==> config.mk <==
export PLATFORM = ihp-sg13g2
export DESIGN_NAME = poly_mul_sq_ctrl
export DESIGN_NICKNAME = d
export VERILOG_FILES = /design/src/rtl/ntru_sq_pkg.sv /design/src/rtl/poly_mul_sq_ctrl_coef_counter.sv /design/src/rtl/poly_mul_sq_ctrl.sv
export SDC_FILE = /design/constraint.sdc
export NUM_CORES = 1
export LEC_CHECK = 0
export BUFFER_PORTS_ARGS = -buffer_cell sg13g2_buf_2
export CORE_UTILIZATION = 25
export CTS_CLUSTER_SIZE = 5
export DETAILED_ROUTE_END_ITERATION = 10
export GPL_TIMING_DRIVEN = 0
export HOLD_SLACK_MARGIN = 0.03
export SYNTH_ARGS = -nofsm -noshare
export SYNTH_HDL_FRONTEND = slang
export SYNTH_SLANG_ARGS = --single-unit
==> constraint.sdc <==
create_clock -name clk -period 2.9 [get_ports clk]
set_clock_uncertainty 0.15 [all_clocks]
set_input_delay 0.145 -clock clk [delete_from_list [all_inputs] [get_ports clk]]
set_output_delay 0.145 -clock clk [all_outputs]
set_load 0.02 [all_outputs]
==> src/rtl/ntru_sq_pkg.sv <==
// Shared definitions for the NTRU polynomial-multiply square controller:
// default sizing, the controller state encoding and a small counter helper.
package ntru_sq_pkg;

    // Default polynomial length, coefficient width (log2 q) and drain length
    localparam int N_DEFAULT     = 701;
    localparam int W_DEFAULT     = 13;
    localparam int DRAIN_DEFAULT = 2;

    // Width of the coefficient counter and of the coefficient address bus
    localparam int CNT_W = 10;

    // Controller states, all held in one state register
    typedef enum logic [2:0] {
        S_IDLE,
        S_CLEAR,
        S_FEED,
        S_DRAIN,
        S_FIN
    } state_t;

    // Terminal count for a phase lasting `len` cycles; a zero-length phase
    // is never entered, so its limit value is irrelevant and pinned to 0.
    function automatic logic [CNT_W-1:0] term_count(input int len);
        logic [CNT_W-1:0] lim;
        lim = '0;
        if (len > 0) begin
            lim = CNT_W'(len - 1);
        end
        return lim;
    endfunction

endpackage

==> src/rtl/poly_mul_sq_ctrl_coef_counter.sv <==
// Loadable up-counter with a terminal-count flag. The count stops at the
// limit instead of wrapping, so the address derived from it stays in range.
module coef_counter
    import ntru_sq_pkg::*;
#(
    parameter int CW = CNT_W
) (
    input  logic          clk,
    input  logic          rst,
    input  logic          load,
    input  logic [CW-1:0] load_val,
    input  logic          en,
    input  logic [CW-1:0] limit,
    output logic [CW-1:0] count,
    output logic          tc
);

    // Terminal count: the current value has reached the selected limit
    assign tc = (count == limit);

    // Count register: reset and load take priority, saturate at the limit
    always_ff @(posedge clk) begin
        if (rst) begin
            count <= '0;
        end else if (load) begin
            count <= load_val;
        end else if (en && !tc) begin
            count <= count + CW'(1);
        end
    end

endmodule

==> src/rtl/poly_mul_sq_ctrl.sv <==
// Sequencer for the schoolbook polynomial multiplier: clears the
// accumulator, streams N coefficients from memory into the datapath, lets
// the pipeline drain, then signals completion with a one-cycle done pulse.
module poly_mul_sq_ctrl
    import ntru_sq_pkg::*;
#(
    parameter int N     = N_DEFAULT,
    parameter int W     = W_DEFAULT,
    parameter int DRAIN = DRAIN_DEFAULT
) (
    input  logic             clk,
    input  logic             rst,
    input  logic             start,
    input  logic             abort,
    output logic             busy,
    output logic             done,
    output logic             c_rd,
    output logic [CNT_W-1:0] c_addr,
    input  logic [W-1:0]     c_data,
    output logic             mul_en,
    output logic [W-1:0]     mul_c,
    output logic             mul_run
);

    localparam logic [CNT_W-1:0] FEED_LIM  = term_count(N);
    localparam logic [CNT_W-1:0] DRAIN_LIM = term_count(DRAIN);

    state_t           state;
    state_t           state_next;

    logic             cnt_load;
    logic             cnt_en;
    logic [CNT_W-1:0] cnt_limit;
    logic [CNT_W-1:0] count;
    logic             cnt_tc;

    // One counter serves both timed phases: FEED counts coefficients,
    // DRAIN counts idle cycles. It is reloaded to zero on every state change.
    coef_counter #(
        .CW(CNT_W)
    ) u_coef_counter (
        .clk      (clk),
        .rst      (rst),
        .load     (cnt_load),
        .load_val ('0),
        .en       (cnt_en),
        .limit    (cnt_limit),
        .count    (count),
        .tc       (cnt_tc)
    );

    // State register; reset overrides start and abort
    always_ff @(posedge clk) begin
        if (rst) begin
            state <= S_IDLE;
        end else begin
            state <= state_next;
        end
    end

    // Next-state logic; abort cancels any phase except the final FIN cycle
    always_comb begin
        state_next = state;
        case (state)
            S_IDLE: begin
                if (start && !abort) begin
                    state_next = S_CLEAR;
                end
            end
            S_CLEAR: begin
                state_next = abort ? S_IDLE : S_FEED;
            end
            S_FEED: begin
                if (abort) begin
                    state_next = S_IDLE;
                end else if (cnt_tc) begin
                    state_next = (DRAIN > 0) ? S_DRAIN : S_FIN;
                end
            end
            S_DRAIN: begin
                if (abort) begin
                    state_next = S_IDLE;
                end else if (cnt_tc) begin
                    state_next = S_FIN;
                end
            end
            S_FIN: begin
                state_next = S_IDLE;
            end
            default: begin
                state_next = S_IDLE;
            end
        endcase
    end

    // Counter control: restart from zero whenever the phase changes
    always_comb begin
        cnt_load  = (state_next != state) || (state == S_IDLE);
        cnt_en    = (state == S_FEED) || (state == S_DRAIN);
        cnt_limit = (state == S_DRAIN) ? DRAIN_LIM : FEED_LIM;
    end

    // Moore outputs; in FEED the read for coefficient k+1 overlaps the use
    // of coefficient k, and the final FEED cycle issues no read at all
    always_comb begin
        busy    = (state != S_IDLE);
        done    = 1'b0;
        c_rd    = 1'b0;
        c_addr  = '0;
        mul_en  = 1'b0;
        mul_c   = '0;
        mul_run = 1'b0;
        case (state)
            S_CLEAR: begin
                mul_en = 1'b1;
                c_rd   = 1'b1;
                c_addr = '0;
            end
            S_FEED: begin
                mul_run = 1'b1;
                mul_c   = c_data;
                if (!cnt_tc) begin
                    c_rd   = 1'b1;
                    c_addr = count + CNT_W'(1);
                end
            end
            S_FIN: begin
                done = 1'b1;
            end
            default: begin
            end
        endcase
    end

endmodule
-- Word level (Yosys, flattened, before mapping)
Cells that the tools add are included.
- register bits: 13
- bits in latches: 0
- memory bits (writable): 0
- memory bits (read-only): 0
- output and inout bits: 28
- word-level logic and storage cells: 34
- memories kept: 0
- $add $sub $neg: 1
- multiply operators: 0
- div/mod/pow operators: 0
- order comparisons: 0
- equal/unequal tests: 6
- shift operators: 0
- mux-type cells: 16
- bitwise logic cells: 0
- reductions and logical operators: 9
- operator list (operator ; number):
    2-to-1 mux 10 bit ; 3
    2-to-1 mux 3 bit ; 5
    2-to-1 mux 13 bit ; 1
    one-hot mux 3 bit (4 select lines) ; 1
    adder 10 x 1 -> 10 bit (second input constant) ; 1
    == test 10 bit ; 1
    == test 3 x 2 -> 1 bit (second input constant) ; 2
    2-to-1 mux 1 bit ; 4
    == test 3 x 1 -> 1 bit (second input constant) ; 1
    == test 3 bit (second input constant) ; 1
    zero test 3 bit ; 1
    != test 3 bit ; 1
    nonzero test 3 bit ; 1
    logical AND 1 bit ; 2
    zero test 1 bit ; 2
    logical OR 1 bit ; 2
    2-to-1 mux 2 bit ; 1
    one-hot mux 1 bit (2 select lines) ; 1
    OR reduction 2 bit ; 1

-- Longest topological paths before layout
Gate-level depths: netlist of run 1.
- word-level depth: 9
- depth in mapped cells: 6
- mapped depth without buffers: 4

-- Hierarchy
A second synthesis of run 1 with hierarchy kept.
- cell total of the unflattened synthesis: 176
- area total of the unflattened synthesis: 2393.2 um2
- by module, submodules not included (module ; times used ; cells an instance ; area an instance (um2) ; seq. area each (um2)):
    coef_counter ; 1 ; 99 ; 1498.7 ; 489.9
    poly_mul_sq_ctrl ; 1 ; 77 ; 894.5 ; 147.0

-- Worst setup path before layout of run 1
No wires, ideal clock.
- kind: register to output
- start: register u_coef_counter.count[2]
- end: output c_addr[7]
- data arrival time: 911 ps
- setup slack: 1694 ps
- cell stages (with the launch flop): 7
- cell sequence: dfrbpq_1 > buf_8 > and4_1 > buf_4 > nand4_1 > xor2_1 > nor2_1
- cells in the longest elaborated chain, start to end: 3
- elaborated cells on any way between the ends: 4
- classes of those cells: add/sub: 1; eq/ne: 1; mux: 2
- RTL lines (item ; line ; text):
    from (decl) ; poly_mul_sq_ctrl_coef_counter.sv:14 ; output logic [CW-1:0] count,
    from (signal assigned) ; poly_mul_sq_ctrl_coef_counter.sv:26 ; count <= load_val;
    from (signal assigned) ; poly_mul_sq_ctrl_coef_counter.sv:28 ; count <= count + CW'(1);
    adder 10 x 1 -> 10 bit / == test 10 bit (equally long branches) ; poly_mul_sq_ctrl.sv:124, poly_mul_sq_ctrl_coef_counter.sv:19 ;
    2-to-1 mux 10 bit * ; poly_mul_sq_ctrl.sv:122 ; if (!cnt_tc) begin
    2-to-1 mux 10 bit * ; poly_mul_sq_ctrl.sv:113 ; case (state)
    to (decl) ; poly_mul_sq_ctrl.sv:18 ; output logic [CNT_W-1:0] c_addr,
Every way passes the cells marked *; elsewhere a longest branch is shown, timed or not.

-- Worst setup path after layout of run 1
- start: register u_coef_counter.count[4]
- end: register state[0]
- cells in the longest elaborated chain, start to end: 4
- elaborated cells on any way between the ends: 6
- classes of those cells: eq/ne: 1; mux: 5
- RTL lines (item ; line ; text):
    == test 10 bit * ; poly_mul_sq_ctrl_coef_counter.sv:19 ; assign tc = (count == limit);
    2-to-1 mux 3 bit (on tied branches) ; poly_mul_sq_ctrl.sv:83, poly_mul_sq_ctrl.sv:76 ;
    2-to-1 mux 3 bit (on tied branches) ; poly_mul_sq_ctrl.sv:81, poly_mul_sq_ctrl.sv:74 ;
    one-hot mux 3 bit (4 select lines) * ; poly_mul_sq_ctrl.sv:64 ; case (state)
    to (signal assigned) ; poly_mul_sq_ctrl.sv:57 ; state <= state_next;
    to (decl) ; poly_mul_sq_ctrl.sv:28 ; state_t state;
Marks and branches as above.
A chain may end at the register's enable or synchronous reset.

==> qor.csv, run 1 <==
stage,metric,value,unit
detailed_routing,via/cell ratio,5.40,
grt,initial antenna violation count,0,
sta,RSZ-0062 raised after global routing,false,
setup_path,critical path endpoint category,flop,
logic_synthesis,Avg Synthesized Cell Area,14.5,µm²
setup_path,Worst EP required,2810,ps
floorplan,Core Region,7030,µm²
grt,pin count of the biggest net entering global routing,9,
setup_path,Worst EP arrival,1700,ps
grt,GR Util Metal3,5.75,%
grt,GR peak layer,Metal2,
floorplan,# IOs,45,
detailed_routing,Residual DRC,0,
logic_synthesis,Ys Warns,1,
logic_synthesis,"Seq/Total Area, Yosys",35.3,%
detailed_routing,drt wl/cell,21.6,µm
floorplan,Initial Util,25.6,%
detailed_routing,drt pass-1 iters,4,
sta,setup violation total in the final timing report,0,
logic_synthesis,Synth top area share,35.3,%
setup_path,"Max FO, Critical Path",8,
sta,Slew @ Worst Pin,272,ps
setup_path,CP startpoint kind,flop,
final_layout,most frequent cells in the layout,"buf_2, and2_1, nor3_1",
sta,max-fanout violation count,0,
power,VDD IR max,0.000559,V
sta,post-layout min period,1790,ps
place,placed cells,183,
floorplan,Die H,120,µm
logic_synthesis,Yosys top cell by area,dfrbpq_1,
clock_tree,Root Buffer,buf_4,
sta,period utilisation layout,61.7,%
clock_tree,clock buffer count from CTS,3,
floorplan,n_taps,0,
detailed_routing,Starting DRT DRC Count,61,
sta,Hold Fails Final Rpt,0,
power,Tot Pwr,0.347,mW
power,Leakage,299,nW
grt,Metal4 GRT Util,0.0666,%
grt,first-pass GRT wire length,6420,µm
place,HPWL after DPL,3340,µm
final_layout,Fillers,478,
logic_synthesis,most used flip-flop cell after synthesis,dfrbpq_1,
final_layout,P&R area growth vs syn,32.7,%
clock_tree,CTS HTree Levels,1,
clock_tree,clk buf depth,2,
place,routability cong.,0.454,
place,port bufs,44,
clock_tree,CTS tree,done,
logic_synthesis,"Distinct cells, synth",33,
logic_synthesis,Netlist Area Pre-Place,1800,µm²
clock_tree,post-cts resize count,0,
clock_tree,clk slew on worst S/H paths,50,ps
sta,Worst slew margin,89.1,%
floorplan,die area,14400,µm²
floorplan,Die Wd,120,µm
logic_synthesis,Yosys reg bits,13,
detailed_routing,Routed Antenna Nets,0,
place,dpl cell area,2310,µm²
clock_tree,Worst-Skew Late Latency,170,ps
grt,GRT Total Usage,3.95,%
sta,Sum Neg Setup Slack,0,ps
outcome,status,"finished, final reports clean",
grt,vias in the first global route,1003,
clock_tree,clk sinks,13,
floorplan,cell row count,22,
final_layout,Layout Cells excl Fill,189,
final_layout,"commonest non-fill, non-tap cell in the layout",buf_2,
sta,count of final max-slew check failures,0,
logic_synthesis,ranking of synthesized cells by area,"dfrbpq_1, and2_1, xnor2_1",
power,Pwr Density,145,nW/µm²
run,Max Cap Violations,0,
min_path,HP Class,in -> reg,
detailed_routing,Total Wirelength,4080,µm
final_layout,n_diodes,0,
logic_synthesis,synthesized instance count,124,
setup_path,WS Path Type,reg -> reg,
final_layout,Final nets,207,
final_layout,design area,2390,µm²
grt,total grt overflow,0,
final_layout,share of post-route cells with drive strength above 1,31.7,%
sta,Hold Slack,51.1,ps
grt,Metal2 Usage GRT,10.6,%
detailed_routing,Vias,1020,
sta,Fmax,558,MHz
synth_stat cells (2+ instances only):
cell	number
nor3_1	14
dfrbpq_1	13
nand2b_1	2
nand3_1	4
nand2_2	2
nor2b_1	4
nand2_1	5
nor2_2	2
xnor2_1	9
buf_8	2
or4_1	2
a21oi_1	2
nor2_1	10
and2_1	17
nand4_1	8
xor2_1	7
inv_1	5
sequential cells by signal (all words and copies together) (netlist names):
name                  count
state                     3
u_coef_counter.count     10
cells by family (layout without fill, tap and decap cells):
logic type / after synthesis / count (layout) / share of synthesized area (%)
AO/OA/AOI/OAI: 5 / 5 / 2.92
AND/OR/NAND/NOR: 79 / 79 / 42.6
XOR/XNOR: 16 / 16 / 12.9
other: 1 / 13 / 0.403
flip-flops: 13 / 13 / 35.3
buffers and inverters: 10 / 63 / 5.84
path summary, 6_finish.rpt:
check	startpoint	end	slack (ps)	depth (start not counted)
setup / recovery	u_coef_counter.count[4]$_SDFFE_PP0P_	state[0]$_SDFF_PP0_	1110	7
hold reg to reg	state[1]$_SDFF_PP0_	state[1]$_SDFF_PP0_	200	1
setup reg to reg	u_coef_counter.count[4]$_SDFFE_PP0P_	state[0]$_SDFF_PP0_	1110	7
hold / removal	abort	state[1]$_SDFF_PP0_	50	3
final cells by class:
| type | instances | area (µm²) | area share [%] |
|---|---|---|---|
| Inverter | 5 | 27.2 | 1.14 |
| Multi-Input combinational cell | 100 | 1050 | 44.0 |
| Sequential cell | 13 | 637 | 26.6 |
| Buffer | 5 | 78.0 | 3.26 |
| Timing Repair Buffer | 49 | 454 | 19.0 |
| Clock buffer | 3 | 43.5 | 1.82 |
| Tie cell | 13 | 94.3 | 3.95 |
| Clock inverter | 1 | 5.44 | 0.228 |
what timing repair did:
item / CTS / global route
hold endpoints to repair: 2 / 0
hold buffers: 2 / 0
setup endpoints to repair: 0 / 0
setup buffers: 0 / 0
worst max-delay path, stage by stage (launching register included):
cell and delay (ps):
dfrbpq_1 190, buf_8 70, buf_1 170, and2_2 170
nand4_1 240, or4_1 230, a21oi_1 70, dlygate4sd3_1 370
stage by stage:
stage / utilization (%) / worst slack, ps
CTS: 34.0 / 1120
detailed placement: 32.9 / 1360
global route: 34.0 / 1000
finish: 34.0 / 1110
global placement: 32.6 / 1530
floorplan: - / 1690
where the power goes:
| part | internal [mW] | switching [mW] | total (mW) |
|---|---|---|---|
| combinational | 0.0123 | 0.0129 | 0.0253 |
| sequential | 0.243 | 0.000462 | 0.243 |
| clock | 0.0392 | 0.0391 | 0.0786 |
per-layer routing:
| layer | wire, µm | part of all wire (%) |
|---|---|---|
| Metal2 | 2240 | 55 |
| Metal3 | 1760 | 43 |
| Metal4 | 78 | 1.9 |
| Metal5 | 0 | 0 |
No activity file was read; power rests on OpenSTA's default activity.
==> run 2: changes to the inputs <==
==> constraint.sdc (replaced) <==
create_clock -name clk -period 1.7 [get_ports clk]
set_clock_uncertainty 0.15 [all_clocks]
set_input_delay 0.085 -clock clk [delete_from_list [all_inputs] [get_ports clk]]
set_output_delay 0.085 -clock clk [all_outputs]
set_load 0.02 [all_outputs]
==> run 2 against run 1 <==
Against the previous run:
- non-clock buffer count grew 3
- sequential share of layout area fell by 0.34 points
- combinational power grew 77%
- total power up 71%
- first-iteration DRC count fell by 23%
- register-to-register slack worse by 880 ps
- flip-flop and latch count is the same
- clock-buffer cell count unchanged
- worst setup slack got worse by 990 ps
- clock power increased by 70%
- core utilization is 0.44 points higher
- critical path type is now reg -> out
- highest routed layer unchanged
==> qor.csv, run 2 (same netlist as run 1, synthesis figures left out) <==
stage,metric,value,unit
place,port bufs,44,
final_layout,share of post-route cells with drive strength above 1,31.3,%
sta,Slew @ Worst Pin,224,ps
final_layout,Fillers,475,
detailed_routing,Metal3 WL,1780,µm
setup_path,critical path endpoint category,output port,
final_layout,design area,2420,µm²
clock_tree,CTS HTree Levels,1,
final_layout,most frequent cells in the layout,"buf_2, and2_1, nor3_1",
grt,total grt overflow,0,
clock_tree,clk buf depth,2,
sta,Hold Fails Final Rpt,0,
power,Tot Pwr,0.593,mW
place,pre-CTS setup slack,218,ps
final_layout,Register Area,637,µm²
sta,period utilisation layout,92.9,%
setup_path,"Max FO, Critical Path",8,
grt,vias in the first global route,999,
setup_path,WS Path Type,reg -> out,
sta,post-layout min period,1580,ps
final_layout,area of the multi-input gates,1050,µm²
grt,GRT Total Usage,3.94,%
power,P_int,0.503,mW
power,part of the power in the clock network,22.6,%
sta,RSZ-0062 raised after global routing,false,
place,dpl cell area,2310,µm²
floorplan,Core Region,7030,µm²
clock_tree,clock buffer count from CTS,3,
floorplan,Die Wd,120,µm
sta,post-route worst setup slack,120,ps
power,VDD IR max,0.000955,V
detailed_routing,Residual DRC,0,
power,sequential power share,69.9,%
sta,count of final max-slew check failures,0,
sta,Worst slew margin,91.1,%
detailed_routing,Metal4 Wirelength,84,µm
clock_tree,clk sinks,13,
place,routability cong.,0.454,
min_path,HP Start,state[1]$_SDFF_PP0_,
floorplan,cell row count,22,
floorplan,Die H,120,µm
place,placed cells,183,
power,Psw,0.0898,mW
outcome,status,"finished, final reports clean",
detailed_routing,Vias,1035,
detailed_routing,Routed Antenna Nets,0,
final_layout,P&R area growth vs syn,34.4,%
sta,max-fanout violation count,0,
final_layout,Layout Utilization,34.5,%
floorplan,Initial Util,25.6,%
grt,first-pass GRT wire length,6410,µm
floorplan,die area,14400,µm²
place,HPWL after DPL,3340,µm
final_layout,Largest regs,"u_coef_counter.count x10, state x3",
clock_tree,CTS tree,done,
setup_path,CP startpoint kind,flop,
clock_tree,Worst-Skew Late Latency,180,ps
sta,Hold Slack,202,ps
floorplan,n_taps,0,
grt,pin count of the biggest net entering global routing,9,
setup_path,RR Startpoint,u_coef_counter.count[4]$_SDFFE_PP0P_,
detailed_routing,Metal2 Wirelength,2240,µm
power,Pwr Density,245,nW/µm²
min_path,HP Class,reg -> reg,
sta,Fmax,633,MHz
setup_path,Worst EP required,1460,ps
sta,setup violation total in the final timing report,0,
power,Leakage,298,nW
detailed_routing,Total Wirelength,4100,µm
power,combinational share of power,7.6,%
final_layout,Layout Cells excl Fill,192,
clock_tree,Root Buffer,buf_4,
final_layout,Reg with most FFs,u_coef_counter.count,
run,Max Cap Violations,0,
detailed_routing,Starting DRT DRC Count,47,
clock_tree,clk slew on worst S/H paths,50,ps
power,Switching Fraction,15.1,%
final_layout,max FFs per register,10,
setup_path,CP Launch Point,u_coef_counter.count[4]$_SDFFE_PP0P_,
final_layout,"commonest non-fill, non-tap cell in the layout",buf_2,
detailed_routing,drt wl/cell,21.4,µm
detailed_routing,via/cell ratio,5.39,
detailed_routing,drt pass-1 iters,4,
floorplan,# IOs,45,
sta,Sum Neg Setup Slack,0,ps
grt,initial antenna violation count,0,
setup_path,Worst EP arrival,1340,ps
final_layout,n_diodes,0,
final_layout,Final nets,210,
[run 2: cell count changes in the layout (fill, tap and decap cells not counted)]
cell           change
buf_1              +2
dlygate4sd3_1      +1
[run 2: power by group through the flow]
stage / combinational [mW] / clock (mW) / sequential [mW]
CTS: 0.0452 / 0.139 / 0.414
global route: 0.0497 / 0.149 / 0.414
floorplan: 0.0190 / 0 / 0.420
global placement: 0.0401 / 0 / 0.421
detailed placement: 0.0408 / 0 / 0.421
finish: 0.0448 / 0.134 / 0.415
[run 2: path summary, 6_finish.rpt]
| path | endpoint | slack, ps | cells past startpoint |
|---|---|---|---|
| max | c_rd | 120 | 7 |
| min | state[1]$_SDFF_PP0_ | 200 | 1 |
| max reg2reg | u_coef_counter.count[2]$_SDFFE_PP0P_ | 230 | 7 |
| min reg2reg | state[1]$_SDFF_PP0_ | 200 | 1 |
[run 2: final cells by class]
class	count	share of cell area (%)
multi-input combinational	100	43.4
sequential	13	26.3
timing repair buffer	52	20.0
tie	13	3.90
buffer	5	3.22
clock buffer	3	1.80
inverter	5	1.12
clock inverter	1	0.225
[run 2: what timing repair did]
| action | in CTS | in global routing |
|---|---|---|
| setup endpoints to repair | 0 | 8 |
| hold endpoints to repair | 5 | 0 |
| hold buffers | 3 | 0 |
| setup buffers | 0 | 2 |
| gates resized for setup | 0 | 0 |
[run 2: worst max-delay path, stage by stage, from the launching register on]
cell and delay [ps]:
dfrbpq_1 190, buf_8 70, buf_1 170, and2_2 170, nand4_1 180, nand2_2 170
nand2b_1 100, buf_2 110
[run 2: per-layer routing]
metal	global-route usage, %	vias up	share of wire (%)
Metal2	10.5	461	55
Metal4	0.0666	0	2.0
Metal3	5.78	19	43
Metal1	-	555	-
Metal5	0	-	0
==> run 3: changes to the inputs <==
--- a/config.mk
+++ b/config.mk
@@ -5,8 +5,9 @@
 export SDC_FILE = /design/constraint.sdc
 export NUM_CORES = 1
 export LEC_CHECK = 0
+export ABC_AREA = 1
 export BUFFER_PORTS_ARGS = -buffer_cell sg13g2_buf_2
-export CORE_UTILIZATION = 25
+export CORE_UTILIZATION = 30
 export CTS_CLUSTER_SIZE = 5
 export DETAILED_ROUTE_END_ITERATION = 10
 export GPL_TIMING_DRIVEN = 0
==> run 3 against run 2 <==
Against the previous run:
- critical path depth increased by 2
- combinational power increased by 21%
- worst setup slack improved by 50 ps
- flip-flop and latch count unchanged
- die area decreased by 9.6%
- synthesized cell count increased by 27%
- non-clock buffer count decreased by 7
- clock power about the same
==> qor.csv, run 3 <==
stage,metric,value,unit
sta,max-fanout violation count,0,
final_layout,P&R area growth vs syn,30.9,%
power,Pwr Density,247,nW/µm²
grt,initial antenna violation count,0,
run,Max Cap Violations,0,
clock_tree,clk sinks,13,
clock_tree,Worst-Skew Late Latency,180,ps
grt,vias in the first global route,1170,
power,Switching Fraction,15.9,%
grt,GRT Total Usage,4.53,%
final_layout,area of the multi-input gates,1110,µm²
sta,setup violation total in the final timing report,0,
logic_synthesis,Yosys top cell by area,dfrbpq_1,
sta,Fmax,654,MHz
final_layout,Fillers,407,
outcome,status,"finished, final reports clean",
floorplan,die area,13000,µm²
logic_synthesis,cell with the most instances after synthesis,nor2_1,
final_layout,Largest regs,"u_coef_counter.count x10, state x3",
sta,Hold Fails Final Rpt,0,
detailed_routing,Vias,1083,
sta,RSZ-0062 raised after global routing,false,
final_layout,Reg with most FFs,u_coef_counter.count,
power,combinational share of power,8.9,%
floorplan,Initial Util,31.5,%
sta,Worst slew margin,91.4,%
place,HPWL after DPL,3590,µm
logic_synthesis,Avg Synthesized Cell Area,11.9,µm²
floorplan,Core Region,5950,µm²
detailed_routing,Starting DRT DRC Count,63,
grt,total grt overflow,0,
power,Psw,0.0964,mW
final_layout,share of post-route cells with drive strength above 1,29.7,%
final_layout,max FFs per register,10,
sta,Slew @ Worst Pin,215,ps
floorplan,# IOs,45,
logic_synthesis,"Seq/Total Area, Yosys",34.0,%
power,P_int,0.508,mW
power,Leakage,224,nW
power,part of the power in the clock network,22.4,%
grt,first-pass GRT wire length,6800,µm
place,routability cong.,0.468,
detailed_routing,drt pass-1 iters,4,
min_path,HP Class,in -> reg,
clock_tree,CTS tree,done,
sta,post-layout min period,1530,ps
sta,Sum Neg Setup Slack,0,ps
detailed_routing,Residual DRC,0,
floorplan,cell row count,20,
detailed_routing,via/cell ratio,4.88,
clock_tree,clk slew on worst S/H paths,50,ps
place,port bufs,44,
clock_tree,Root Buffer,buf_4,
final_layout,most frequent cells in the layout,"buf_2, nor2_1, nor2b_1",
clock_tree,clk buf depth,2,
detailed_routing,drt wl/cell,18.7,µm
setup_path,Worst EP arrival,1290,ps
logic_synthesis,ranking of synthesized cells by area,"dfrbpq_1, nor2_1, nor2b_1",
logic_synthesis,Commonest cells post-synth,"nor2_1, nor2b_1, nand2_1",
setup_path,Worst EP required,1460,ps
floorplan,Die Wd,114,µm
setup_path,CP startpoint kind,flop,
logic_synthesis,most used flip-flop cell after synthesis,dfrbpq_1,
setup_path,critical path endpoint category,output port,
logic_synthesis,Ys Warns,1,
logic_synthesis,Synth top area share,34.0,%
clock_tree,CTS HTree Levels,1,
sta,period utilisation layout,90.0,%
setup_path,"Max FO, Critical Path",6,
place,pre-CTS setup slack,239,ps
detailed_routing,Routed Antenna Nets,0,
power,sequential power share,68.6,%
logic_synthesis,Yosys reg bits,13,
floorplan,n_taps,0,
final_layout,"commonest non-fill, non-tap cell in the layout",buf_2,
sta,count of final max-slew check failures,0,
logic_synthesis,"Distinct cells, synth",22,
grt,pin count of the biggest net entering global routing,9,
floorplan,Die H,114,µm
final_layout,Register Area,639,µm²
setup_path,WS Path Type,reg -> out,
sta,post-route worst setup slack,171,ps
final_layout,n_diodes,0,
detailed_routing,Total Wirelength,4160,µm
clock_tree,clock buffer count from CTS,3,
logic_synthesis,synthesized instance count,158,
final_layout,Final nets,240,
power,VDD IR max,0.00325,V
logic_synthesis,Netlist Area Pre-Place,1870,µm²
## run 3: layer usage
layer	part of all wire [%]	up-vias	routed length, µm	GRT usage (%)
Metal1	-	618	-	-
Metal2	47	455	1940	10.2
Metal3	53	10	2190	8.11
Metal4	0.65	0	27	0
Metal5	0	-	0	0
## run 3: worst max-delay path, cell delays in order (launching register included)
cell	delay [ps]
dfrbpq_1	260
nand3_1	150
nand3_1	70
nand2_1	90
nand2_2	60
nand2b_2	100
inv_2	90
nand2_1	80
nor3_1	100
buf_2	130
## run 3: through the flow
step / hold WS [ps] / std cells / total power, mW / util [%] / instance area, µm²
after detailed placement: 71.4 / 217 / 0.474 / 40.0 / 2380
after floorplan: -12.3 / 170 / 0.450 / - / 1960
after CTS: 56.3 / 222 / 0.613 / 41.1 / 2450
after global routing: 72.6 / 222 / 0.630 / 41.2 / 2450
after global placement: 70.4 / 214 / 0.473 / 39.6 / 2360
final: 60.6 / 222 / 0.605 / 41.2 / 2450
## run 3: logic make-up after synthesis
group	count (synthesis)	share of synthesized area (%)
flip-flops	13	34.0
XOR/XNOR	7	5.43
AO/OA/AOI/OAI	11	5.33
other	1	0.388
buffers and inverters	18	6.49
AND/OR/NAND/NOR	108	48.4
## run 3: final timing paths
check                                                             to  cells after the start                            startpoint  slack (ps)
worst max-delay path                                       c_addr[9]                      9                   state[0]$_SDFF_PP0_         170
worst min-delay path                             state[0]$_SDFF_PP0_                      4                                 abort          60
worst max register to register  u_coef_counter.count[0]$_SDFFE_PP0P_                     10                   state[1]$_SDFF_PP0_         220
worst min register to register  u_coef_counter.count[6]$_SDFFE_PP0P_                      2  u_coef_counter.count[6]$_SDFFE_PP0P_         200
## run 3: repair_timing
item / 4_1_cts / 5_1_grt
gates resized for setup: 0 / 2
hold buffers: 1 / 0
setup buffers: 0 / 0
endpoints found under the hold margin: 3 / 0
setup endpoints to repair: 0 / 2
## run 3: layout make-up
| cell class | count | area share [%] |
|---|---|---|
| repair buffers | 48 | 17.8 |
| plain buffers | 2 | 0.888 |
| flip-flops and latches | 13 | 26.1 |
| multi-input cells | 126 | 45.3 |
| tie cells | 13 | 3.85 |
| clock inverters | 1 | 0.222 |
| inverters | 16 | 4.07 |
| clock buffers | 3 | 1.78 |
## run 3: power groups by stage
stage / Clock, mW / Combinational [mW] / Sequential [mW]
floorplan: 0 / 0.0294 / 0.421
global placement: 0 / 0.0511 / 0.421
detailed placement: 0 / 0.0522 / 0.421
CTS: 0.144 / 0.0539 / 0.415
global route: 0.156 / 0.0593 / 0.414
finish: 0.136 / 0.0541 / 0.415
